This design was run with modified .lib files in place of the original ASAP7 PDK's. Gate delays, capacitances and power were changed (see the excerpt below), so these are not the results of the original ASAP7. The PDK's .lef, .gds and wire RC files are unchanged.

**src/rtl/decode_issue_ctrl_pkg.sv**
```systemverilog
// Shared types for the decode/issue controller: register index, scoreboard vector,
// issue FSM states and the instruction op-type encoding.
// Optional feature macro used by this slice: WB_BYPASS_EN (see issue_scoreboard).
package decode_issue_ctrl_pkg;

  localparam int NREGS = 32;
  localparam logic [3:0] MAX_STALL = 4'd15;

  typedef logic [4:0]       reg_idx_t;
  typedef logic [NREGS-1:0] scoreboard_t;

  typedef enum logic [1:0] {
    RUN        = 2'd0,
    STALL      = 2'd1,
    FENCE_WAIT = 2'd2
  } issue_state_e;

  // Encoding 3'd7 is unused; the controller treats it like R_TYPE.
  typedef enum logic [2:0] {
    R_TYPE   = 3'd0,
    I_TYPE   = 3'd1,
    S_TYPE   = 3'd2,
    B_TYPE   = 3'd3,
    U_TYPE   = 3'd4,
    J_TYPE   = 3'd5,
    SYS_TYPE = 3'd6
  } instruction_op_type;

  // One-hot mask for a register index.
  function automatic scoreboard_t onehot(input reg_idx_t idx);
    scoreboard_t m;
    m      = '0;
    m[idx] = 1'b1;
    return m;
  endfunction

endpackage

```
**src/rtl/decode_issue_ctrl_scoreboard.sv**
```systemverilog
// issue_scoreboard: busy vector of in-flight register writes plus hazard detect for the held op.
// Ports: i_set_* marks a destination busy on issue, i_wb_* clears on writeback,
//        i_rs1/i_rs2/i_rd (+qualifiers) describe the held op, o_busy / o_hazard report state.
// WB_BYPASS_EN: when defined, a register retiring this cycle is not counted as a hazard.
module issue_scoreboard
  import decode_issue_ctrl_pkg::*;
(
  input  logic        i_clk,
  input  logic        i_rst,
  input  logic        i_set_vld,
  input  reg_idx_t    i_set_rd,
  input  logic        i_wb_valid,
  input  reg_idx_t    i_wb_rd,
  input  reg_idx_t    i_rs1,
  input  logic        i_use_rs1,
  input  reg_idx_t    i_rs2,
  input  logic        i_use_rs2,
  input  reg_idx_t    i_rd,
  input  logic        i_wr_rd,
  output scoreboard_t o_busy,
  output logic        o_hazard
);

  scoreboard_t r_busy;
  scoreboard_t w_set_mask;
  scoreboard_t w_clr_mask;
  scoreboard_t w_chk_busy;

  always_comb begin
    w_set_mask = (i_set_vld && i_set_rd != '0) ? onehot(i_set_rd) : '0;
    w_clr_mask = (i_wb_valid && i_wb_rd != '0) ? onehot(i_wb_rd) : '0;
  end

  // Clear first, then set: a new producer issuing in the retire cycle keeps the bit.
  always_ff @(posedge i_clk) begin
    if (i_rst) begin
      r_busy <= '0;
    end else begin
      r_busy <= ((r_busy & ~w_clr_mask) | w_set_mask) & ~scoreboard_t'(1);
    end
  end

`ifdef WB_BYPASS_EN
  assign w_chk_busy = r_busy & ~w_clr_mask;
`else
  assign w_chk_busy = r_busy;
`endif

  always_comb begin
    o_hazard = 1'b0;
    if (i_use_rs1 && i_rs1 != '0 && w_chk_busy[i_rs1]) o_hazard = 1'b1;
    if (i_use_rs2 && i_rs2 != '0 && w_chk_busy[i_rs2]) o_hazard = 1'b1;
    if (i_wr_rd   && i_rd  != '0 && w_chk_busy[i_rd])  o_hazard = 1'b1;
  end

  assign o_busy = r_busy;

endmodule

```
**src/rtl/decode_issue_ctrl.sv**
```systemverilog
// decode_issue_ctrl: one-entry hold register between decode and execute, issuing when the
// scoreboard reports no RAW/WAW hazard; SYSTEM ops wait for all writes to retire; flush kills.
// Ports: i_id_* decoded op in (valid/ready), o_ex_* issue out (valid/ready), i_wb_* retire,
//        i_flush, o_busy_mask scoreboard view, o_stall_cnt saturating stall counter.
// Config macro: WB_BYPASS_EN (writeback bypass into the hazard check, in issue_scoreboard).
module decode_issue_ctrl
  import decode_issue_ctrl_pkg::*;
(
  input  logic        i_clk,
  input  logic        i_rst,
  input  logic        i_id_valid,
  output logic        o_id_ready,
  input  logic [4:0]  i_id_rs1,
  input  logic        i_id_use_rs1,
  input  logic [4:0]  i_id_rs2,
  input  logic        i_id_use_rs2,
  input  logic [4:0]  i_id_rd,
  input  logic        i_id_wr_rd,
  input  logic [2:0]  i_id_optype,
  output logic        o_ex_valid,
  input  logic        i_ex_ready,
  output logic [4:0]  o_ex_rd,
  input  logic        i_wb_valid,
  input  logic [4:0]  i_wb_rd,
  input  logic        i_flush,
  output logic [31:0] o_busy_mask,
  output logic [3:0]  o_stall_cnt
);

  issue_state_e r_state;
  logic [3:0]   r_stall_cnt;

  logic         r_held;
  reg_idx_t     r_rs1;
  reg_idx_t     r_rs2;
  reg_idx_t     r_rd;
  logic         r_use_rs1;
  logic         r_use_rs2;
  logic         r_wr_rd;
  logic [2:0]   r_optype;

  scoreboard_t  w_busy;
  logic         w_hazard_raw;
  logic         w_hazard;
  logic         w_is_sys;
  logic         w_fence_blk;
  logic         w_issue;
  logic         w_accept;

  issue_scoreboard u_sb (
    .i_clk      (i_clk),
    .i_rst      (i_rst),
    .i_set_vld  (w_issue && r_wr_rd),
    .i_set_rd   (r_rd),
    .i_wb_valid (i_wb_valid),
    .i_wb_rd    (i_wb_rd),
    .i_rs1      (r_rs1),
    .i_use_rs1  (r_use_rs1),
    .i_rs2      (r_rs2),
    .i_use_rs2  (r_use_rs2),
    .i_rd       (r_rd),
    .i_wr_rd    (r_wr_rd),
    .o_busy     (w_busy),
    .o_hazard   (w_hazard_raw)
  );

  // Unknown encodings fall through as non-SYSTEM, i.e. no fence.
  assign w_is_sys = (r_optype == SYS_TYPE);
  assign w_hazard = r_held && w_hazard_raw;
  // A SYSTEM op must not slip out in RUN while writes are still in flight.
  assign w_fence_blk = r_held && w_is_sys && (w_busy != '0);

  assign o_ex_valid = r_held && !w_hazard && (r_state != FENCE_WAIT) && !w_fence_blk && !i_flush;
  assign w_issue    = o_ex_valid && i_ex_ready;
  // Accept in the issue cycle for zero-bubble flow; a flush drops the incoming op.
  assign o_id_ready = (!r_held || w_issue) && !i_flush;
  assign w_accept   = i_id_valid && o_id_ready;

  assign o_ex_rd     = (r_held && r_wr_rd) ? r_rd : 5'd0;
  assign o_busy_mask = w_busy;
  assign o_stall_cnt = r_stall_cnt;

  always_ff @(posedge i_clk) begin
    if (i_rst) begin
      r_held    <= 1'b0;
      r_rs1     <= '0;
      r_rs2     <= '0;
      r_rd      <= '0;
      r_use_rs1 <= 1'b0;
      r_use_rs2 <= 1'b0;
      r_wr_rd   <= 1'b0;
      r_optype  <= R_TYPE;
    end else if (i_flush) begin
      r_held <= 1'b0;
    end else if (w_accept) begin
      r_held    <= 1'b1;
      r_rs1     <= i_id_rs1;
      r_rs2     <= i_id_rs2;
      r_rd      <= i_id_rd;
      r_use_rs1 <= i_id_use_rs1;
      r_use_rs2 <= i_id_use_rs2;
      r_wr_rd   <= i_id_wr_rd;
      r_optype  <= i_id_optype;
    end else if (w_issue) begin
      r_held <= 1'b0;
    end
  end

  // Issue FSM and stall counter; the counter tracks consecutive cycles spent hazard-stalled.
  always_ff @(posedge i_clk) begin
    if (i_rst) begin
      r_state     <= RUN;
      r_stall_cnt <= '0;
    end else if (i_flush) begin
      r_state     <= RUN;
      r_stall_cnt <= '0;
    end else begin
      case (r_state)
        RUN: begin
          if (w_hazard) begin
            r_state     <= STALL;
            r_stall_cnt <= (r_stall_cnt == MAX_STALL) ? r_stall_cnt : r_stall_cnt + 4'd1;
          end else if (w_fence_blk) begin
            r_state     <= FENCE_WAIT;
            r_stall_cnt <= '0;
          end else begin
            r_stall_cnt <= '0;
          end
        end
        STALL: begin
          if (w_hazard) begin
            r_stall_cnt <= (r_stall_cnt == MAX_STALL) ? r_stall_cnt : r_stall_cnt + 4'd1;
          end else begin
            r_state     <= RUN;
            r_stall_cnt <= '0;
          end
        end
        FENCE_WAIT: begin
          r_stall_cnt <= '0;
          if (w_busy == '0) r_state <= RUN;
        end
        default: begin
          r_state     <= RUN;
          r_stall_cnt <= '0;
        end
      endcase
    end
  end

endmodule

```
**config.mk**
```make
export PLATFORM = asap7
export DESIGN_NAME = decode_issue_ctrl
export DESIGN_NICKNAME = d
export VERILOG_FILES = /design/src/rtl/decode_issue_ctrl_pkg.sv /design/src/rtl/decode_issue_ctrl_scoreboard.sv /design/src/rtl/decode_issue_ctrl.sv
export SDC_FILE = /design/constraint.sdc
export NUM_CORES = 1
export LEC_CHECK = 0
export ABC_CLOCK_PERIOD_IN_PS = 700
export BUFFER_PORTS_ARGS = -buffer_cell BUFx2_ASAP7_75t_R
export CORE_MARGIN = 2
export CORE_UTILIZATION = 30
export CORNER = TC
export DETAILED_ROUTE_END_ITERATION = 10
export GPL_ROUTABILITY_DRIVEN = 0
export SLEW_MARGIN = 10
export SYNTH_ARGS = -nofsm -noshare
export SYNTH_HDL_FRONTEND = slang
export SYNTH_HIERARCHICAL = 1
export SYNTH_MINIMUM_KEEP_SIZE = 0
export SYNTH_SLANG_ARGS = --single-unit
export TC_NLDM_LIB_FILES = /design/modified/asap7sc7p5t_AO_RVT_TT_nldm_211120.lib /design/modified/asap7sc7p5t_INVBUF_RVT_TT_nldm_220122.lib /design/modified/asap7sc7p5t_OA_RVT_TT_nldm_211120.lib /design/modified/asap7sc7p5t_SIMPLE_RVT_TT_nldm_211120.lib /design/modified/asap7sc7p5t_SEQ_RVT_TT_nldm_220123.lib
```
**constraint.sdc**
```tcl
# times in ps, capacitances in fF
create_clock -name i_clk -period 700 [get_ports i_clk]
set_input_delay 35 -clock i_clk [delete_from_list [all_inputs] [get_ports i_clk]]
set_output_delay 35 -clock i_clk [all_outputs]
set_load 3 [all_outputs]
```
**asap7_excerpts/config.mk**
```make
# Excerpt of asap7/config.mk
# The design's config.mk overrides what is set with ?=.
export DONT_USE_CELLS          = *x1p*_ASAP7* *xp*_ASAP7*
export DONT_USE_CELLS          += SDF* ICG*
export PLACE_DENSITY ?= 0.60
export MIN_ROUTING_LAYER       ?= M2
export MIN_CLK_ROUTING_LAYER   ?= M4
export MAX_ROUTING_LAYER       ?= M7
```
**asap7_excerpts/tech.lef**
```lef
# Excerpt of asap7/lef/asap7_tech_1x_201209.lef
LAYER M1
  TYPE ROUTING ;
  DIRECTION VERTICAL ;
  PITCH 0.036 ;
  WIDTH 0.018 ;
END M1
LAYER M2
  TYPE ROUTING ;
  DIRECTION HORIZONTAL ;
  WIDTH 0.018 ;
  PITCH 0.045 0.036 ;
END M2
LAYER M3
  TYPE ROUTING ;
  DIRECTION VERTICAL ;
  PITCH 0.036 ;
  WIDTH 0.018 ;
END M3
LAYER M4
  TYPE ROUTING ;
  DIRECTION HORIZONTAL ;
  PITCH 0.048 ;
  WIDTH 0.024 ;
END M4
LAYER M5
  TYPE ROUTING ;
  DIRECTION VERTICAL ;
  PITCH 0.048 ;
  WIDTH 0.024 ;
END M5
LAYER M6
  TYPE ROUTING ;
  DIRECTION HORIZONTAL ;
  PITCH 0.064 ;
  WIDTH 0.032 ;
END M6
LAYER M7
  TYPE ROUTING ;
  DIRECTION VERTICAL ;
  PITCH 0.064 ;
  WIDTH 0.032 ;
  TYPE ROUTING ;
  DIRECTION VERTICAL ;
END M7
# Excerpt of asap7/lef/asap7sc7p5t_28_R_1x_220121a.lef
SITE asap7sc7p5t
  CLASS CORE ;
  SIZE 0.054 BY 0.270 ;
END asap7sc7p5t
```
**asap7_excerpts/setRC.tcl**
```tcl
# Excerpt of asap7/setRC.tcl
# Resistance in kohm and capacitance in fF, per um of wire. Final timing uses extracted values instead.
set_layer_rc -layer M2 -resistance 4.62311E-02 -capacitance 1.84542E-01
set_layer_rc -layer M3 -resistance 3.63251E-02 -capacitance 1.53955E-01
set_layer_rc -layer M4 -resistance 2.03083E-02 -capacitance 1.89434E-01
set_layer_rc -layer M5 -resistance 1.93005E-02 -capacitance 1.71593E-01
set_layer_rc -layer M6 -resistance 1.18619E-02 -capacitance 1.76146E-01
set_layer_rc -layer M7 -resistance 1.25311E-02 -capacitance 1.47030E-01
set_wire_rc -signal -resistance 3.23151E-02 -capacitance 1.73323E-01
set_wire_rc -clock -resistance 5.13971E-02 -capacitance 1.44549E-01
```
**asap7_excerpts/modified/cells.lib**
```liberty
/* modified .lib (not the original values) */
/* An excerpt, not the whole library; the values are the modified ones that the flow read. Cells:
   for some kinds of gate, the type with the most total area after synthesis of run 1. Some cells of
   the worst setup path after layout of run 1 are included. Delay tables are given for some arcs of
   that path, cut to the rows and columns near its slews and loads. Where several tables fit an
   arc's edges, the slowest sets its delay; tables that set no delay on this path are left out. The
   other tables are samples, cut to their first index points. All files have the units and
   conditions of the first. Other cells, attributes and tables are omitted. */
/* /design/modified/asap7sc7p5t_AO_RVT_TT_nldm_211120.lib (modified) */
library (asap7sc7p5t_AO_RVT_TT_nldm_211120) {
  delay_model : table_lookup;
  capacitive_load_unit (1,ff);
  leakage_power_unit : "1pW";
  time_unit : "1ps";
  voltage_unit : "1V";
  input_threshold_pct_fall : 50;
  input_threshold_pct_rise : 50;
  nom_voltage : 0.7;
  output_threshold_pct_fall : 50;
  output_threshold_pct_rise : 50;
  slew_lower_threshold_pct_fall : 10;
  slew_lower_threshold_pct_rise : 10;
  slew_upper_threshold_pct_fall : 90;
  slew_upper_threshold_pct_rise : 90;
  lu_table_template (delay_template_7x7_x1) {
    variable_1 : input_net_transition;
    variable_2 : total_output_net_capacitance;
  }
  power_lut_template (power_template_7x7_x1) {
    variable_1 : input_transition_time;
    variable_2 : total_output_net_capacitance;
  }
  cell (AO21x1_ASAP7_75t_R) {
    area : 0.08748;
    leakage_power () {
      value : 140.746;
    }
    pin (Y) {
      direction : output;
      function : "(A1 * A2) + (B)";
      max_capacitance : 46.08;
      internal_power () {
        related_pin : "B";
        when : "(!A1 * !A2)";
        rise_power (power_template_7x7_x1) {
          index_1 ("5, 10");
          index_2 ("0.72, 1.44");
          values ( \
            "0.093997, 0.0977672", \
            "0.0901282, 0.0936854" \
          );
        }
      }
    }
    pin (A1) {
      direction : input;
      capacitance : 0.600507;
      rise_capacitance : 0.600507;
      fall_capacitance : 0.591277;
    }
    pin (A2) {
      direction : input;
      capacitance : 0.615622;
      rise_capacitance : 0.615622;
      fall_capacitance : 0.615179;
    }
    pin (B) {
      direction : input;
      capacitance : 0.616396;
      rise_capacitance : 0.609671;
      fall_capacitance : 0.616396;
    }
  }
  cell (AO31x2_ASAP7_75t_R) {
    area : 0.23328;
    pin (Y) {
      direction : output;
      function : "(A1 * A2 * A3) + (B)";
      max_capacitance : 92.16;
      timing () {
        related_pin : "B";
        timing_sense : positive_unate;
        timing_type : combinational;
        when : "(A1 * A2 * !A3)";
        cell_rise (delay_template_7x7_x1) {
          index_1 ("5, 10, 20");
          index_2 ("11.52, 23.04, 46.08");
          values ( \
            "44.9382, 67.4786, 112.175", \
            "46.318, 68.8541, 113.602", \
            "49.6377, 72.1895, 116.945" \
          );
        }
      }
    }
    pin (A1) {
      direction : input;
      capacitance : 1.19616;
      rise_capacitance : 1.18312;
      fall_capacitance : 1.19616;
    }
    pin (A2) {
      direction : input;
      capacitance : 1.11342;
      rise_capacitance : 1.11342;
      fall_capacitance : 1.11131;
    }
    pin (A3) {
      direction : input;
      capacitance : 1.1023;
      rise_capacitance : 1.1023;
      fall_capacitance : 1.09923;
    }
    pin (B) {
      direction : input;
      capacitance : 0.984717;
      rise_capacitance : 0.984717;
      fall_capacitance : 0.98339;
    }
  }
}
/* /design/modified/asap7sc7p5t_INVBUF_RVT_TT_nldm_220122.lib (modified) */
library (asap7sc7p5t_INVBUF_RVT_TT_nldm_211120) {
  lu_table_template (delay_template_7x7_x1) {
    variable_1 : input_net_transition;
    variable_2 : total_output_net_capacitance;
  }
  cell (BUFx2_ASAP7_75t_R) {
    area : 0.0729;
    leakage_power () {
      value : 264.666;
    }
    pin (Y) {
      direction : output;
      function : "A";
      max_capacitance : 92.16;
      timing () {
        related_pin : "A";
        timing_sense : positive_unate;
        timing_type : combinational;
        cell_rise (delay_template_7x7_x1) {
          index_1 ("10, 20");
          index_2 ("2.88, 5.76, 11.52");
          values ( \
            "14.4451, 18.4476, 25.9275", \
            "16.5847, 20.4978, 27.9759" \
          );
        }
      }
    }
    pin (A) {
      direction : input;
      capacitance : 0.470166;
      rise_capacitance : 0.470166;
      fall_capacitance : 0.470122;
    }
  }
  cell (INVx1_ASAP7_75t_R) {
    area : 0.04374;
    leakage_power () {
      value : 104.876;
    }
    pin (Y) {
      direction : output;
      function : "!A";
      max_capacitance : 46.08;
      timing () {
        related_pin : "A";
        timing_sense : negative_unate;
        timing_type : combinational;
        cell_fall (delay_template_7x7_x1) {
          index_1 ("20, 40, 80, 160");
          index_2 ("2.88, 5.76, 11.52");
          values ( \
            "22.2661, 33.5134, 56.1428", \
            "29.7457, 42.4093, 64.9226", \
            "40.1679, 57.0424, 82.3238", \
            "53.6823, 77.1112, 111.476" \
          );
        }
      }
    }
    pin (A) {
      direction : input;
      capacitance : 0.582732;
      rise_capacitance : 0.582732;
      fall_capacitance : 0.582468;
    }
  }
}
/* /design/modified/asap7sc7p5t_OA_RVT_TT_nldm_211120.lib (modified) */
library (asap7sc7p5t_OA_RVT_TT_nldm_211120) {
  lu_table_template (delay_template_7x7_x1) {
    variable_1 : input_net_transition;
    variable_2 : total_output_net_capacitance;
  }
  power_lut_template (power_template_7x7_x1) {
    variable_1 : input_transition_time;
    variable_2 : total_output_net_capacitance;
  }
  cell (OA211x2_ASAP7_75t_R) {
    area : 0.11664;
    leakage_power () {
      value : 251.929;
    }
    pin (Y) {
      direction : output;
      function : "(A1 * B * C) + (A2 * B * C)";
      max_capacitance : 92.16;
      timing () {
        related_pin : "B";
        timing_sense : positive_unate;
        timing_type : combinational;
        when : "(A1 * A2 * C)";
        cell_fall (delay_template_7x7_x1) {
          index_1 ("40, 80");
          index_2 ("1.44, 2.88");
          values ( \
            "53.4551, 57.9015", \
            "69.0565, 73.6262" \
          );
        }
      }
      internal_power () {
        related_pin : "C";
        when : "(!A1 * A2 * B)";
        rise_power (power_template_7x7_x1) {
          index_1 ("5, 10, 20");
          index_2 ("1.44, 2.88, 5.76");
          values ( \
            "0.127716, 0.131911, 0.137271", \
            "0.126378, 0.130668, 0.136396", \
            "0.125425, 0.129386, 0.13477" \
          );
        }
      }
    }
    pin (A1) {
      direction : input;
      capacitance : 0.561306;
      rise_capacitance : 0.555591;
      fall_capacitance : 0.561306;
    }
    pin (A2) {
      direction : input;
      capacitance : 0.594444;
      rise_capacitance : 0.594149;
      fall_capacitance : 0.594444;
    }
    pin (B) {
      direction : input;
      capacitance : 0.452884;
      rise_capacitance : 0.452884;
      fall_capacitance : 0.445681;
    }
    pin (C) {
      direction : input;
      capacitance : 0.465122;
      rise_capacitance : 0.465122;
      fall_capacitance : 0.455234;
    }
  }
}
/* /design/modified/asap7sc7p5t_SIMPLE_RVT_TT_nldm_211120.lib (modified) */
library (asap7sc7p5t_SIMPLE_RVT_TT_nldm_211120) {
  lu_table_template (delay_template_7x7_x1) {
    variable_1 : input_net_transition;
    variable_2 : total_output_net_capacitance;
  }
  cell (AND3x1_ASAP7_75t_R) {
    area : 0.08748;
    leakage_power () {
      value : 138.041;
    }
    pin (Y) {
      direction : output;
      function : "(A * B * C)";
      max_capacitance : 46.08;
    }
    pin (A) {
      direction : input;
      capacitance : 0.53078;
      rise_capacitance : 0.530192;
      fall_capacitance : 0.53078;
    }
    pin (B) {
      direction : input;
      capacitance : 0.497714;
      rise_capacitance : 0.497714;
      fall_capacitance : 0.486991;
    }
    pin (C) {
      direction : input;
      capacitance : 0.497061;
      rise_capacitance : 0.497061;
      fall_capacitance : 0.485349;
    }
  }
  cell (AND4x1_ASAP7_75t_R) {
    area : 0.10206;
    pin (Y) {
      direction : output;
      function : "(A * B * C * D)";
      max_capacitance : 46.08;
      timing () {
        related_pin : "C";
        timing_sense : positive_unate;
        timing_type : combinational;
        cell_fall (delay_template_7x7_x1) {
          index_1 ("5, 10, 20");
          index_2 ("0.72, 1.44");
          values ( \
            "15.0242, 17.6447", \
            "16.7809, 19.4295", \
            "20.1737, 22.8" \
          );
        }
      }
    }
    pin (A) {
      direction : input;
      capacitance : 0.535158;
      rise_capacitance : 0.534117;
      fall_capacitance : 0.535158;
    }
    pin (B) {
      direction : input;
      capacitance : 0.497269;
      rise_capacitance : 0.497269;
      fall_capacitance : 0.487052;
    }
    pin (C) {
      direction : input;
      capacitance : 0.494374;
      rise_capacitance : 0.494374;
      fall_capacitance : 0.482481;
    }
    pin (D) {
      direction : input;
      capacitance : 0.511001;
      rise_capacitance : 0.511001;
      fall_capacitance : 0.499322;
    }
  }
  cell (NAND2x1_ASAP7_75t_R) {
    area : 0.08748;
    leakage_power () {
      value : 186.12;
    }
    pin (Y) {
      direction : output;
      function : "(!A) + (!B)";
      max_capacitance : 46.08;
      timing () {
        related_pin : "A";
        timing_sense : negative_unate;
        timing_type : combinational;
        cell_rise (delay_template_7x7_x1) {
          index_1 ("5, 10");
          index_2 ("0.72, 1.44");
          values ( \
            "9.02808, 11.6069", \
            "10.5205, 13.184" \
          );
        }
      }
    }
    pin (A) {
      direction : input;
      capacitance : 0.861459;
      rise_capacitance : 0.861459;
      fall_capacitance : 0.829955;
    }
    pin (B) {
      direction : input;
      capacitance : 0.861588;
      rise_capacitance : 0.860293;
      fall_capacitance : 0.861588;
    }
  }
  cell (NOR2x1_ASAP7_75t_R) {
    area : 0.08748;
    leakage_power () {
      value : 86.9866;
    }
    pin (Y) {
      direction : output;
      function : "(!A * !B)";
      max_capacitance : 46.08;
      timing () {
        related_pin : "A";
        timing_sense : negative_unate;
        timing_type : combinational;
        cell_rise (delay_template_7x7_x1) {
          index_1 ("5, 10, 20");
          index_2 ("0.72, 1.44, 2.88");
          values ( \
            "7.59685, 9.89336, 14.4175", \
            "8.8276, 11.1422, 15.6899", \
            "10.7817, 13.3573, 17.9294" \
          );
        }
      }
    }
    pin (A) {
      direction : input;
      capacitance : 1.13154;
      rise_capacitance : 1.08903;
      fall_capacitance : 1.13154;
    }
    pin (B) {
      direction : input;
      capacitance : 1.14941;
      rise_capacitance : 1.14941;
      fall_capacitance : 1.14662;
    }
  }
  cell (OR3x1_ASAP7_75t_R) {
    area : 0.08748;
    leakage_power () {
      value : 162.998;
    }
    pin (Y) {
      direction : output;
      function : "(A) + (B) + (C)";
      max_capacitance : 46.08;
      timing () {
        related_pin : "C";
        timing_sense : positive_unate;
        timing_type : combinational;
        cell_fall (delay_template_7x7_x1) {
          index_1 ("5, 10, 20");
          index_2 ("0.72, 1.44, 2.88");
          values ( \
            "19.0132, 21.4443, 25.4846", \
            "19.7703, 22.2161, 26.2623", \
            "21.1905, 23.6329, 27.6623" \
          );
        }
      }
    }
    pin (A) {
      direction : input;
      capacitance : 0.603339;
      rise_capacitance : 0.603339;
      fall_capacitance : 0.6012;
    }
    pin (B) {
      direction : input;
      capacitance : 0.564123;
      rise_capacitance : 0.552578;
      fall_capacitance : 0.564123;
    }
    pin (C) {
      direction : input;
      capacitance : 0.564415;
      rise_capacitance : 0.551792;
      fall_capacitance : 0.564415;
    }
  }
  cell (TIELOx1_ASAP7_75t_R) {
    area : 0.04374;
    leakage_power () {
      value : 2.78139;
    }
    pin (L) {
      direction : output;
      function : "0";
    }
  }
}
/* /design/modified/asap7sc7p5t_SEQ_RVT_TT_nldm_220123.lib (modified) */
library (asap7sc7p5t_SEQ_RVT_TT_nldm_220123) {
  lu_table_template (delay_template_7x7) {
    variable_1 : input_net_transition;
    variable_2 : total_output_net_capacitance;
  }
  power_lut_template (passive_power_template_7x1) {
    variable_1 : input_transition_time;
  }
  cell (DFFHQNx1_ASAP7_75t_R) {
    area : 0.2916;
    leakage_power () {
      value : 420.419;
    }
    pin (QN) {
      direction : output;
      function : "IQN";
      max_capacitance : 46.08;
      timing () {
        related_pin : "CLK";
        timing_sense : non_unate;
        timing_type : rising_edge;
        cell_fall (delay_template_7x7) {
          index_1 ("10, 20");
          index_2 ("0.72, 1.44");
          values ( \
            "56.091, 62.3161", \
            "59.984, 66.2109" \
          );
        }
      }
    }
    pin (CLK) {
      direction : input;
      capacitance : 0.469989;
      rise_capacitance : 0.469722;
      fall_capacitance : 0.469989;
      internal_power () {
        when : "(!D * !QN)";
        fall_power (passive_power_template_7x1) {
          index_1 ("5, 10, 20");
          values ( \
            "0.441854, 0.439212, 0.43467" \
          );
        }
      }
    }
    pin (D) {
      direction : input;
      capacitance : 0.553234;
      rise_capacitance : 0.553234;
      fall_capacitance : 0.550149;
    }
    ff (IQN,IQNN) {
      clocked_on : "CLK";
      next_state : "!D";
    }
  }
}
```
# results with the modified .lib
[Cells and area after synthesis of run 1, for the excerpt's cell types]
Cells by type
  DFFHQNx1: number 59, area 17.204 um^2
  OA211x2: number 65, area 7.582 um^2
  AO21x1: number 60, area 5.249 um^2
  NAND2x1: number 56, area 4.899 um^2
  INVx1: number 70, area 3.062 um^2
  NOR2x1: number 26, area 2.274 um^2
  OR3x1: number 25, area 2.187 um^2
  AND3x1: number 19, area 1.662 um^2
  BUFx2: number 19, area 1.385 um^2
  AND4x1: number 7, area 0.714 um^2
  AO31x2: number 1, area 0.233 um^2
  TIELOx1: number 1, area 0.044 um^2
  types not in the excerpt (17): number 121, area 12.364 um^2
  all cells: number 529, area 58.859 um^2

[Slew, load and delay along the final worst setup path of run 1]
Loads are pin plus wire capacitance. Wire resistance can move a delay away from a plain table lookup.
Start of the path
  path type: reg-to-output
  launch clock arrival: 38.7 ps
Arcs
  DFFHQNx1: arc CLK -> QN, edges rise -> fall, input wire delay 0.0 ps, input slew 13.5 ps, fanout 1, output load 0.71 fF, cell delay 57.3 ps
  INVx1: arc A -> Y, edges fall -> rise, input wire delay 0.1 ps, input slew 21.7 ps, fanout 8, output load 6.62 fF, cell delay 43.3 ps
  INVx1: arc A -> Y, edges rise -> fall, input wire delay 1.3 ps, input slew 77.1 ps, fanout 5, output load 4.01 fF, cell delay 45.6 ps
  OA211x2: arc B -> Y, edges fall -> fall, input wire delay 0.6 ps, input slew 55.7 ps, fanout 1, output load 0.61 fF, cell delay 57.0 ps
  OR3x1: arc B -> Y, edges fall -> fall, input wire delay 0.0 ps, input slew 14.6 ps, fanout 1, output load 0.52 fF, cell delay 19.5 ps
  AND3x1: arc C -> Y, edges fall -> fall, input wire delay 0.0 ps, input slew 7.4 ps, fanout 1, output load 0.81 fF, cell delay 15.9 ps
  OR3x1: arc C -> Y, edges fall -> fall, input wire delay 0.1 ps, input slew 9.4 ps, fanout 1, output load 0.71 fF, cell delay 19.6 ps
  AND4x1: arc C -> Y, edges fall -> fall, input wire delay 0.1 ps, input slew 8.0 ps, fanout 1, output load 0.63 fF, cell delay 15.7 ps
  OR3x1: arc B -> Y, edges fall -> fall, input wire delay 0.0 ps, input slew 7.7 ps, fanout 3, output load 1.96 fF, cell delay 22.9 ps
  OR3x1: arc B -> Y, edges fall -> fall, input wire delay 0.1 ps, input slew 14.1 ps, fanout 2, output load 2.50 fF, cell delay 25.4 ps
  AOI211x1: arc C -> Y, edges fall -> rise, input wire delay 0.2 ps, input slew 17.2 ps, fanout 2, output load 2.02 fF, cell delay 22.7 ps
  AO21x1: arc A2 -> Y, edges rise -> rise, input wire delay 0.1 ps, input slew 37.2 ps, fanout 1, output load 1.12 fF, cell delay 26.0 ps
  AO31x2: arc B -> Y, edges rise -> rise, input wire delay 0.1 ps, input slew 14.6 ps, fanout 24, output load 20.10 fF, cell delay 63.2 ps
  AND2x2: arc B -> Y, edges rise -> rise, input wire delay 1.4 ps, input slew 96.5 ps, fanout 1, output load 0.52 fF, cell delay 34.3 ps
  BUFx2: arc A -> Y, edges rise -> rise, input wire delay 0.0 ps, input slew 10.4 ps, fanout 1, output load 3.24 fF, cell delay 14.8 ps
At the end point
  arrival time: 526.8 ps
  data required time: 665.0 ps
  setup slack: 138.2 ps

# results with the modified .lib
==> results of run 1 <==
sequential cells by signal, summed over array words and instances, names as in the netlist:
signal and count:
o_stall_cnt 4, r_held 1, r_optype 3, r_rd 5
r_rs1 5, r_rs2 5, r_state 2, r_use_rs1 1
r_use_rs2 1, r_wr_rd 1, u_sb/o_busy 31
placed cells by master (no fill, tap or decap):
cell and count:
NAND2x1 56, BUFx4 9, AND2x2 8, OA22x2 1
BUFx3 7, OR2x2 4, AND4x1 7, TIELOx1 1
INVx4 1, OA211x2 65, DFFHQNx1 59, OR4x1 16
OR5x1 5, INVx2 17, BUFx4f 1, NAND2x2 1
AO31x2 1, INVx1 70, AO21x1 60, AO221x1 1
AOI21x1 18, AND3x1 19, NOR3x1 1, NOR2x1 26
INVx5 1, INVx3 2, OA21x2 36, AOI211x1 1
OR3x1 25, BUFx2 73, BUFx16f 2
synthesized netlist by cell type (8+ instances only):
master	instances
OR3x1	25
NAND2x1	56
OA21x2	36
NOR2x1	26
OA211x2	65
OR4x1	16
INVx2	17
DFFHQNx1	59
AOI21x1	18
AND2x2	8
BUFx2	19
INVx1	70
AO21x1	60
AND3x1	19
through the flow:
stage	power (W)	utilization (%)	hold WS, ps
floorplan	0.000119	-	41.1
global placement	0.000124	33.8	59.0
detailed placement	0.000125	33.8	59.8
CTS	0.000196	34.8	16.3
global route	0.000202	34.8	15.0
finish	0.000196	34.8	17.5
report_power, final:
group / internal [W] / switching (W) / total [W]
clock network: 0.0000343 / 0.0000383 / 0.0000726
registers: 0.0000798 / 0.00000115 / 0.0000810
logic: 0.0000165 / 0.0000255 / 0.0000421
total: 0.000131 / 0.0000650 / 0.000196
worst max path at each step:
stage	to	slack, ps	depth (start not counted)
floorplan	u_sb/o_busy[1]$_SDFF_PP0_	150	16
global placement	u_sb/o_busy[1]$_SDFF_PP0_	157	16
detailed placement	u_sb/o_busy[1]$_SDFF_PP0_	151	16
CTS	o_id_ready	138	14
global route	o_id_ready	115	14
finish	o_id_ready	138	14
layer usage:
layer	GRT usage (%)	wire length [µm]
M4	2.11	123
M6	0	0
M2	13.3	661
M7	0	0
M5	1.85	60
M3	12.5	816
area by class of cell:
type | count | area, µm² | share of cell area, %
Clock inverter | 3 | 0.233 | 0.349
Tap cell | 102 | 2.97 | 4.45
Timing Repair Buffer | 80 | 5.93 | 8.88
Sequential cell | 59 | 17.2 | 25.7
Multi-Input combinational cell | 351 | 34.6 | 51.8
Clock buffer | 12 | 1.68 | 2.51
Inverter | 88 | 4.16 | 6.22
Tie cell | 1 | 0.0437 | 0.0654
cell families after synthesis:
| kind of cell | Yosys count | share of synthesized area, % |
|---|---|---|
| AOI/OAI and AO/OA | 183 | 32.8 |
| and+or+nand+nor | 168 | 26.0 |
| buffers and inverters | 118 | 11.9 |
| DFF | 59 | 29.2 |
| other | 1 | 0.0743 |
worst max-delay path: cells and delay by family (launching register included):
kind	cells	cell delay, ps
buf+inv	3	104
compound gates	4	169
simple gates	7	153
flops	1	57
==> metrics.csv, run 1 <==
stage;metric;value;unit
worst_setup_path;worstRegToRegCells;16;
worst_setup_path;r2r-start;r_rs2[2]$_SDFFE_PP0P_;
finish;num-fill-cells;972;
hold_path;min_delay_worst_endpoint;r_held$_SDFFE_PP0P_;
hold_path;min_from;i_id_valid;
synth;syn_area;58.9;µm²
global_routing;grt_pass1_vias;4643;
worst_setup_path;reg2reg_slack;150;ps
power_and_ir_drop;p_per_area;2930;nW/µm²
hold_path;min_path_cells;2;
place;dp.cells;681;
synth;ys_seq_area_share;29.2;%
worst_setup_path;max_stage_delay;63;ps
worst_setup_path;cp.arrival;527;ps
floorplan;initial_core_util;30.7;%
worst_setup_path;cp-end-kind;output pin;
finish;diodes;0;
sta;worst_pin_slew;179;ps
sta;tns;0;ps
floorplan;rows;51;
cts;clockBufferDepth;2;
floorplan;num_io_pins;75;
floorplan;die_x;18.0;µm
synth;netlist_instances;529;
cts;clkSlewWorstSetupHoldPaths;13;ps
synth;avgSynthCellArea;0.111;µm²
detailed_routing;wire_per_inst;2.39;µm
synth;synth.distinct_cells;29;
cts;cts_setup_buffers;0;
sta;finalHoldViolCount;0;
worst_setup_path;cp_cell_sequence;INVx1, INVx1, OA211x2, OR3x1, AND3x1, OR3x1, AND4x1, OR3x1, OR3x1, AOI211x1, AO21x1, AO31x2, AND2x2, BUFx2;
place;pre_cts_slack;151;ps
run;drv_cap;0;
sta;drv_slew;0;
finish;nets;622;
outcome;outcome;complete, no violations;
detailed_routing;totalWireLength;1660;µm
place;dpl-instance-area;64.9;µm²
synth;synth_ff_type;DFFHQNx1;
detailed_routing;drc;0;
hold_path;hold_class;in -> reg;
synth;netlist_top_cells_area;DFFHQNx1, OA211x2, AO21x1;
worst_setup_path;cp-start-kind;flip-flop;
worst_setup_path;r2r-end;u_sb/o_busy[21]$_SDFF_PP0_;
floorplan;die_area;324;µm²
global_routing;grt_max_degree;36;
place;portBuffers;73;
cts;cts_max_level;3;
synth;ys.warnings.count;33;
sta;fin_ws;138;ps
floorplan;fp.dieH;18.0;µm
cts;cts_hold_buffers;0;
finish;layout-drive-gt1-share;38.6;%
sta;fmax;1780;MHz
global_routing;grt_pass1_wl;2510;µm
synth;yosys.area.top_type;DFFHQNx1;
global_routing;grt_remaining_overflow;0;
detailed_routing;drt_iter0_markers;203;
worst_setup_path;cpMostUsedCell;OR3x1;
cts;cts_resized;0;
sta;clock-skew-final;2.71;ps
detailed_routing;num_vias;5086;
finish;area_growth;13.6;%
cts;clockRootBuffer;BUFx4;
global_routing;track_usage;6.14;%
worst_setup_path;crit_fanout;24;
cts;clk_latency;39;ps
worst_setup_path;criticalPathCategory;reg -> out;
place;hpwl;1310;µm
sta;rsz0062_at_grt;no;
sta;period_needed;562;ps
cts;cts_buffers;9;
floorplan;coreArea;192;µm²
sta;maxSlewHeadroom;44.0;%
finish;final_cell_area;66.8;µm²
sta;setup_viol;0;
cts;clkSinkCount;59;
synth;ys_ff_latch;59;
synth;async_reset_ff_share;0;%
worst_setup_path;critPathLaunch;r_rs2[2]$_SDFFE_PP0P_;
detailed_routing;drtAntennaViolNets;0;
sta;fin_crit_sh;80.3;%
detailed_routing;viasPerCell;7.31;
cts;cts_tree;done;
worst_setup_path;critical-path-slowest-cell;AO31x2;
finish;fin_cells;696;
power_and_ir_drop;p_leak;112;nW
power_and_ir_drop;vdd_ir_drop_max;0.668;mV
synth;synth_top_area_share;29.2;%
detailed_routing;drtPass1Iterations;4;
worst_setup_path;cp.required;665;ps
synth;synth_nets;561;
Note: power is estimated with default switching activity, not from simulation.
==> run 2: changes to the inputs <==
ABC_CLOCK_PERIOD_IN_PS = 500   (was 700)
clock period = 500 ps   (was 700 ps; I/O delays follow)
# results with the modified .lib
==> run 2 against run 1 <==
Register-to-register slack worse by 130 ps. Clock power is 12% higher. Non-clock buffer count is 34 higher. Wire length is 3.7% higher. Clock skew is 0.43 ps lower. Sequential share of layout area is 1.1 points lower. Global-route usage is 0.18 points higher. Final cell count is 4.9% higher. Final area is 4.3% higher. Critical endpoint is now u_sb/o_busy[13]$_SDFF_PP0_. Largest power group unchanged.
==> metrics.csv, run 2 (same netlist as run 1, synthesis figures left out) <==
stage;metric;value;unit
outcome;outcome;complete, no violations;
cts;clkSlewWorstSetupHoldPaths;13;ps
power_and_ir_drop;p_clk_share;31.6;%
place;hpwl;1400;µm
global_routing;track_usage;6.32;%
cts;clockBufferDepth;2;
worst_setup_path;cp.arrival;503;ps
sta;clock-skew-final;2.29;ps
hold_path;hold_class;in -> reg;
detailed_routing;totalWireLength;1720;µm
detailed_routing;viasPerCell;7.12;
sta;setup_viol;0;
sta;drv_slew;0;
worst_setup_path;cp_cell_sequence;INVx1, BUFx6f, NAND2x1, OA211x2, OA21x2, AO21x1, AO221x1, AND4x1, OR3x1, OR3x1, AOI21x1, OA21x2, AND3x2, INVx2, OR3x1, OR4x1, AOI21x1;
detailed_routing;drc;0;
worst_setup_path;cp-start-kind;flip-flop;
power_and_ir_drop;p_per_area;3680;nW/µm²
power_and_ir_drop;design_power_total;0.000257;W
worst_setup_path;crit_buf_inv;3;
detailed_routing;num_vias;5199;
sta;fin_crit_sh;97.0;%
sta;rsz0062_at_grt;no;
finish;layout_common_cells;BUFx2, INVx1, OA211x2, AO21x1, DFFHQNx1;
floorplan;rows;51;
finish;final_common_cell;BUFx2;
worst_setup_path;crit_family;simple AND/OR/NAND/NOR gates;
floorplan;die_x;18.0;µm
global_routing;grt_remaining_overflow;0;
cts;cts_buffers;9;
power_and_ir_drop;switchingPower;0.0000884;W
cts;cts_max_level;3;
detailed_routing;drt_iter0_markers;129;
sta;worst_pin_slew;177;ps
cts;clkSinkCount;59;
place;portBuffers;73;
cts;cts_tree;done;
worst_setup_path;crit_fanout;25;
global_routing;grt_pass1_vias;4763;
worst_setup_path;max_stage_delay;56;ps
detailed_routing;drtAntennaViolNets;0;
sta;period_needed;485;ps
detailed_routing;wire_per_inst;2.36;µm
detailed_routing;m2Wirelength;659;µm
finish;layout-drive-gt1-share;42.8;%
floorplan;fp.dieH;18.0;µm
floorplan;coreArea;192;µm²
floorplan;die_area;324;µm²
detailed_routing;wl_m4;154;µm
finish;largest_register_ffs;31;
power_and_ir_drop;p_leak;125;nW
worst_setup_path;cp-end-kind;flip-flop;
finish;nets;656;
sta;tns;0;ps
power_and_ir_drop;internal_power;0.000168;W
power_and_ir_drop;vdd_ir_drop_max;1.02;mV
floorplan;initial_core_util;30.7;%
finish;area_growth;18.5;%
detailed_routing;topRoutingLayerUsed;M5;
sta;fmax;2060;MHz
worst_setup_path;cp.required;518;ps
finish;diodes;0;
global_routing;grt_pass1_wl;2590;µm
power_and_ir_drop;netSwitchingFraction;34.4;%
sta;maxSlewHeadroom;44.6;%
detailed_routing;drtPass1Iterations;4;
cts;clockRootBuffer;BUFx4;
global_routing;grt_max_degree;34;
sta;finalHoldViolCount;0;
run;drv_cap;0;
floorplan;num_io_pins;75;
cts;clk_latency;38;ps
worst_setup_path;criticalPathCategory;reg -> reg;
detailed_routing;m3WireLength;851;µm
power_and_ir_drop;p_seq_share;44.1;%
power_and_ir_drop;combPwrFrac;24.3;%
worst_setup_path;critical-path-slowest-cell;DFFHQNx1;
worst_setup_path;cpMostUsedCell;OR3x1;
## run 2: final timing paths
kind / startpoint / to / slack (ps) / cells past startpoint
worst min-delay path: i_id_valid / r_held$_SDFFE_PP0P_ / 8 / 2
worst min register to register: o_stall_cnt[3]$_SDFFE_PP0N_ / o_stall_cnt[3]$_SDFFE_PP0N_ / 68 / 1
worst max-delay path: r_rs1[0]$_SDFFE_PP0P_ / u_sb/o_busy[13]$_SDFF_PP0_ / 15 / 17
worst max register to register: r_rs1[0]$_SDFFE_PP0P_ / u_sb/o_busy[13]$_SDFF_PP0_ / 15 / 17
## run 2: cell type report
type	instances	area [µm²]
flip-flops and latches	59	17.2
clock inverters	3	0.219
tie cells	1	0.0437
inverters	88	4.27
well taps	102	2.97
multi-input cells	351	34.6
repair buffers	114	9.20
fillers	981	122
clock buffers	12	1.18
## run 2: per-stage QoR
| stage | setup slack [ps] | hold WS [ps] | utilization, % | std cells | area, µm² |
|---|---|---|---|---|---|
| floorplan | 1.22 | 31.1 | - | 529 | 59.0 |
| global placement | 11.2 | 49.0 | 35.5 | 713 | 68.1 |
| detailed placement | 4.36 | 49.3 | 35.5 | 713 | 68.1 |
| CTS | 1.33 | 6.38 | 36.2 | 728 | 69.5 |
| global route | 2.25 | 5.76 | 36.3 | 730 | 69.7 |
| finish | 15.0 | 7.59 | 36.3 | 730 | 69.7 |
## run 2: power by group through the flow
stage / Combinational, W / Sequential, W / Clock (W)
after global placement: 0.0000603 / 0.000117 / 0
after floorplan: 0.0000507 / 0.000116 / 0
after global routing: 0.0000653 / 0.000113 / 0.0000872
after detailed placement: 0.0000609 / 0.000117 / 0
final: 0.0000623 / 0.000113 / 0.0000812
after CTS: 0.0000612 / 0.000114 / 0.0000824
## run 2: timing repair
item                                    in CTS  in global routing
endpoints found under the setup margin       0                 38
gates resized for setup                      0                  2
hold buffers                                 0                  0
setup buffers                                0                  2
## run 2: per-layer routing
metal / vias to the layer above / global-route usage (%)
M7: - / 0
M6: 0 / 0
M5: 0 / 1.49
M4: 71 / 2.04
M3: 351 / 13.2
M2: 2759 / 13.8
M1: 2018 / -
==> run 3: changes to the inputs <==
CORE_UTILIZATION = 39   (was 30)
SYNTH_HIERARCHICAL = unset   (was 1)
SYNTH_MINIMUM_KEEP_SIZE = unset   (was 0)
# results with the modified .lib
==> run 3 against run 2 <==
Via count is 2.9% higher. Global-route usage rose by 1.2 points. Sequential cell count did not move. Maximum frequency up 7.9%. Utilization up 8.2 points. First-iteration DRC count up 36%. Wire length up 5.2%. Final area grew 4.1%. Non-clock buffer count is 22 lower. Area after synthesis rose by 11%.
==> metrics.csv, run 3 <==
stage;metric;value;unit
sta;worst_pin_slew;141;ps
finish;nets;624;
floorplan;coreArea;163;µm²
hold_path;hold_class;in -> reg;
synth;syn_area;65.1;µm²
cts;clockBufferDepth;2;
synth;synth_top_area_share;26.4;%
worst_setup_path;criticalPathCategory;reg -> out;
detailed_routing;viasPerCell;7.74;
synth;ys_ff_latch;59;
synth;synth-xor-area-share;0;%
global_routing;grt_remaining_overflow;0;
synth;synth-compound-area-share;34.3;%
finish;final_common_cell;BUFx2;
finish;diodes;0;
worst_setup_path;cp_cell_sequence;INVx2, OA211x2, OAI21x1, AO221x1, AOI211x1, AO221x1, OAI21x1, AND2x2, BUFx2;
sta;maxSlewHeadroom;56.1;%
cts;clkSinkCount;59;
cts;clkSlewWorstSetupHoldPaths;13;ps
synth;ys_seq_area_share;26.4;%
detailed_routing;drt_iter0_markers;176;
synth;async_reset_ff_share;0;%
floorplan;fp.dieH;16.9;µm
worst_setup_path;max_stage_delay;98;ps
synth;synth.distinct_cells;34;
synth;synth.most_common_cell;DFFHQNx1;
sta;tns;0;ps
place;hpwl;1390;µm
synth;avgSynthCellArea;0.121;µm²
cts;cts_max_level;3;
sta;clock-skew-final;2.72;ps
synth;synthSimpleGateAreaFrac;27.3;%
finish;layout-drive-gt1-share;34.7;%
sta;setup_viol;0;
floorplan;num_io_pins;75;
detailed_routing;totalWireLength;1810;µm
finish;utilization;44.5;%
worst_setup_path;crit_fanout;8;
floorplan;rows;47;
detailed_routing;drc;0;
run;drv_cap;0;
floorplan;initial_core_util;39.9;%
synth;ys.warnings.count;1;
worst_setup_path;cp-end-kind;output pin;
synth;netlist_top_cells_area;DFFHQNx1, AOI211x1, AOI221x1;
synth;yosys-top-cells-count;DFFHQNx1, AO21x1, INVx1, NOR2x1, AND2x2;
global_routing;grt_max_degree;55;
floorplan;die_x;16.9;µm
global_routing;grt_pass1_vias;4837;
power_and_ir_drop;p_per_area;4070;nW/µm²
sta;period_needed;449;ps
sta;finalHoldViolCount;0;
synth;synth_comb_area_leader;compound AO/OA/AOI/OAI gates;
cts;cts_buffers;9;
global_routing;grt_pass1_wl;2710;µm
detailed_routing;drtPass1Iterations;4;
finish;largest_register_ffs;31;
synth;synth_nets;569;
global_routing;track_usage;7.55;%
sta;fmax;2230;MHz
synth;synth_adder_area_share;0;%
cts;cts_tree;done;
detailed_routing;num_vias;5348;
sta;rsz0062_at_grt;no;
worst_setup_path;crit_family;compound AO/OA/AOI/OAI gates;
worst_setup_path;cp-start-kind;flip-flop;
synth;synth_ff_type;DFFHQNx1;
cts;cts_resized;0;
finish;layout_common_cells;BUFx2, DFFHQNx1, AO21x1, INVx1, NOR2x1;
sta;drv_slew;0;
synth;yosys.area.top_type;DFFHQNx1;
detailed_routing;wire_per_inst;2.62;µm
worst_setup_path;cp.arrival;424;ps
place;portBuffers;73;
cts;clockRootBuffer;BUFx4;
power_and_ir_drop;p_leak;106;nW
synth;netlist_instances;537;
finish;area_growth;11.5;%
worst_setup_path;cp.required;475;ps
worst_setup_path;crit_buf_inv;2;
worst_setup_path;critical-path-slowest-cell;DFFHQNx1;
sta;fin_crit_sh;89.9;%
outcome;outcome;complete, no violations;
cts;clk_latency;40;ps
floorplan;die_area;286;µm²
detailed_routing;drtAntennaViolNets;0;
power_and_ir_drop;vdd_ir_drop_max;1.38;mV
finish;num-fill-cells;859;
==> run 3: cell count changes after synthesis, sizes merged, moves of 17 or more <==
cell	delta
NOR2	+21
BUF	+18
OA21	-22
OA211	-47
AND2	+34
AND4	+17
INV	-21
NAND2	-29
AOI221	+24
AOI211	+30
==> run 3: kinds of logic after synthesis <==
kind of cell,after synthesis
simple gates,195
other cells,1
flops,59
buf+inv,115
compound gates,167
==> run 3: what timing repair did <==
action | 4_1_cts | 5_1_grt
hold buffers | 2 | 0
endpoints found under the hold margin | 1 | 0
setup buffers | 0 | 0
==> run 3: routing by layer <==
layer  GRT usage, %  routed length, µm  vias to the layer above  part of all wire, %
M1                -                  -                     2021                    -
M2             17.0                709                     2891                   39
M3             14.8                840                      362                   46
M4             2.16                171                       74                  9.4
M5             2.67                 92                        0                  5.1
M6                0                  0                        0                    0
M7                0                  0                        -                    0
==> run 3: through the flow <==
| step | std cells | power, W | instance area (µm²) | worst slack, ps | hold slack [ps] |
|---|---|---|---|---|---|
| global placement | 673 | 0.000182 | 70.1 | 67.0 | 35.0 |
| global route | 691 | 0.000304 | 72.6 | 37.9 | 0.936 |
| CTS | 691 | 0.000296 | 72.6 | 53.9 | 2.11 |
| detailed placement | 673 | 0.000182 | 70.1 | 61.9 | 35.1 |
| finish | 691 | 0.000295 | 72.6 | 50.7 | 3.54 |
| floorplan | 537 | 0.000175 | 65.1 | 125 | 18.8 |
==> run 3: tightest hold or removal path, stage by stage <==
cell and delay (ps):
BUFx2 10, NOR2x1 8, AOI221x1 12
==> run 3: final timing paths <==
| check | cells after the start | slack (ps) | startpoint | to |
|---|---|---|---|---|
| max | 9 | 51 | r_rs1[2]$_SDFFE_PP0P_ | o_id_ready |
| min | 3 | 4 | i_id_rd[1] | r_rd[1]$_SDFFE_PP0P_ |
| max reg2reg | 9 | 59 | r_rs1[2]$_SDFFE_PP0P_ | u_sb.o_busy[26]$_SDFF_PP0_ |
| min reg2reg | 1 | 62 | r_state[0]$_SDFFE_PP0P_ | r_state[1]$_SDFFE_PP0P_ |
==> run 3: final cells by class <==
cell class / count / area (µm²) / share of cell area (%)
well taps: 94 / 2.74 / 3.78
clock inverters: 1 / 0.0729 / 0.100
multi-input cells: 362 / 40.1 / 55.3
inverters: 67 / 3.15 / 4.34
clock buffers: 15 / 2.23 / 3.07
repair buffers: 92 / 7.01 / 9.66
flip-flops and latches: 59 / 17.2 / 23.7
tie cells: 1 / 0.0437 / 0.0603
==> run 3: power by group <==
group / switching [W] / internal, W / total (W)
sequential: 0.00000481 / 0.000112 / 0.000117
clock: 0.0000544 / 0.0000608 / 0.000115
combinational: 0.0000397 / 0.0000236 / 0.0000634
total: 0.0000989 / 0.000196 / 0.000295
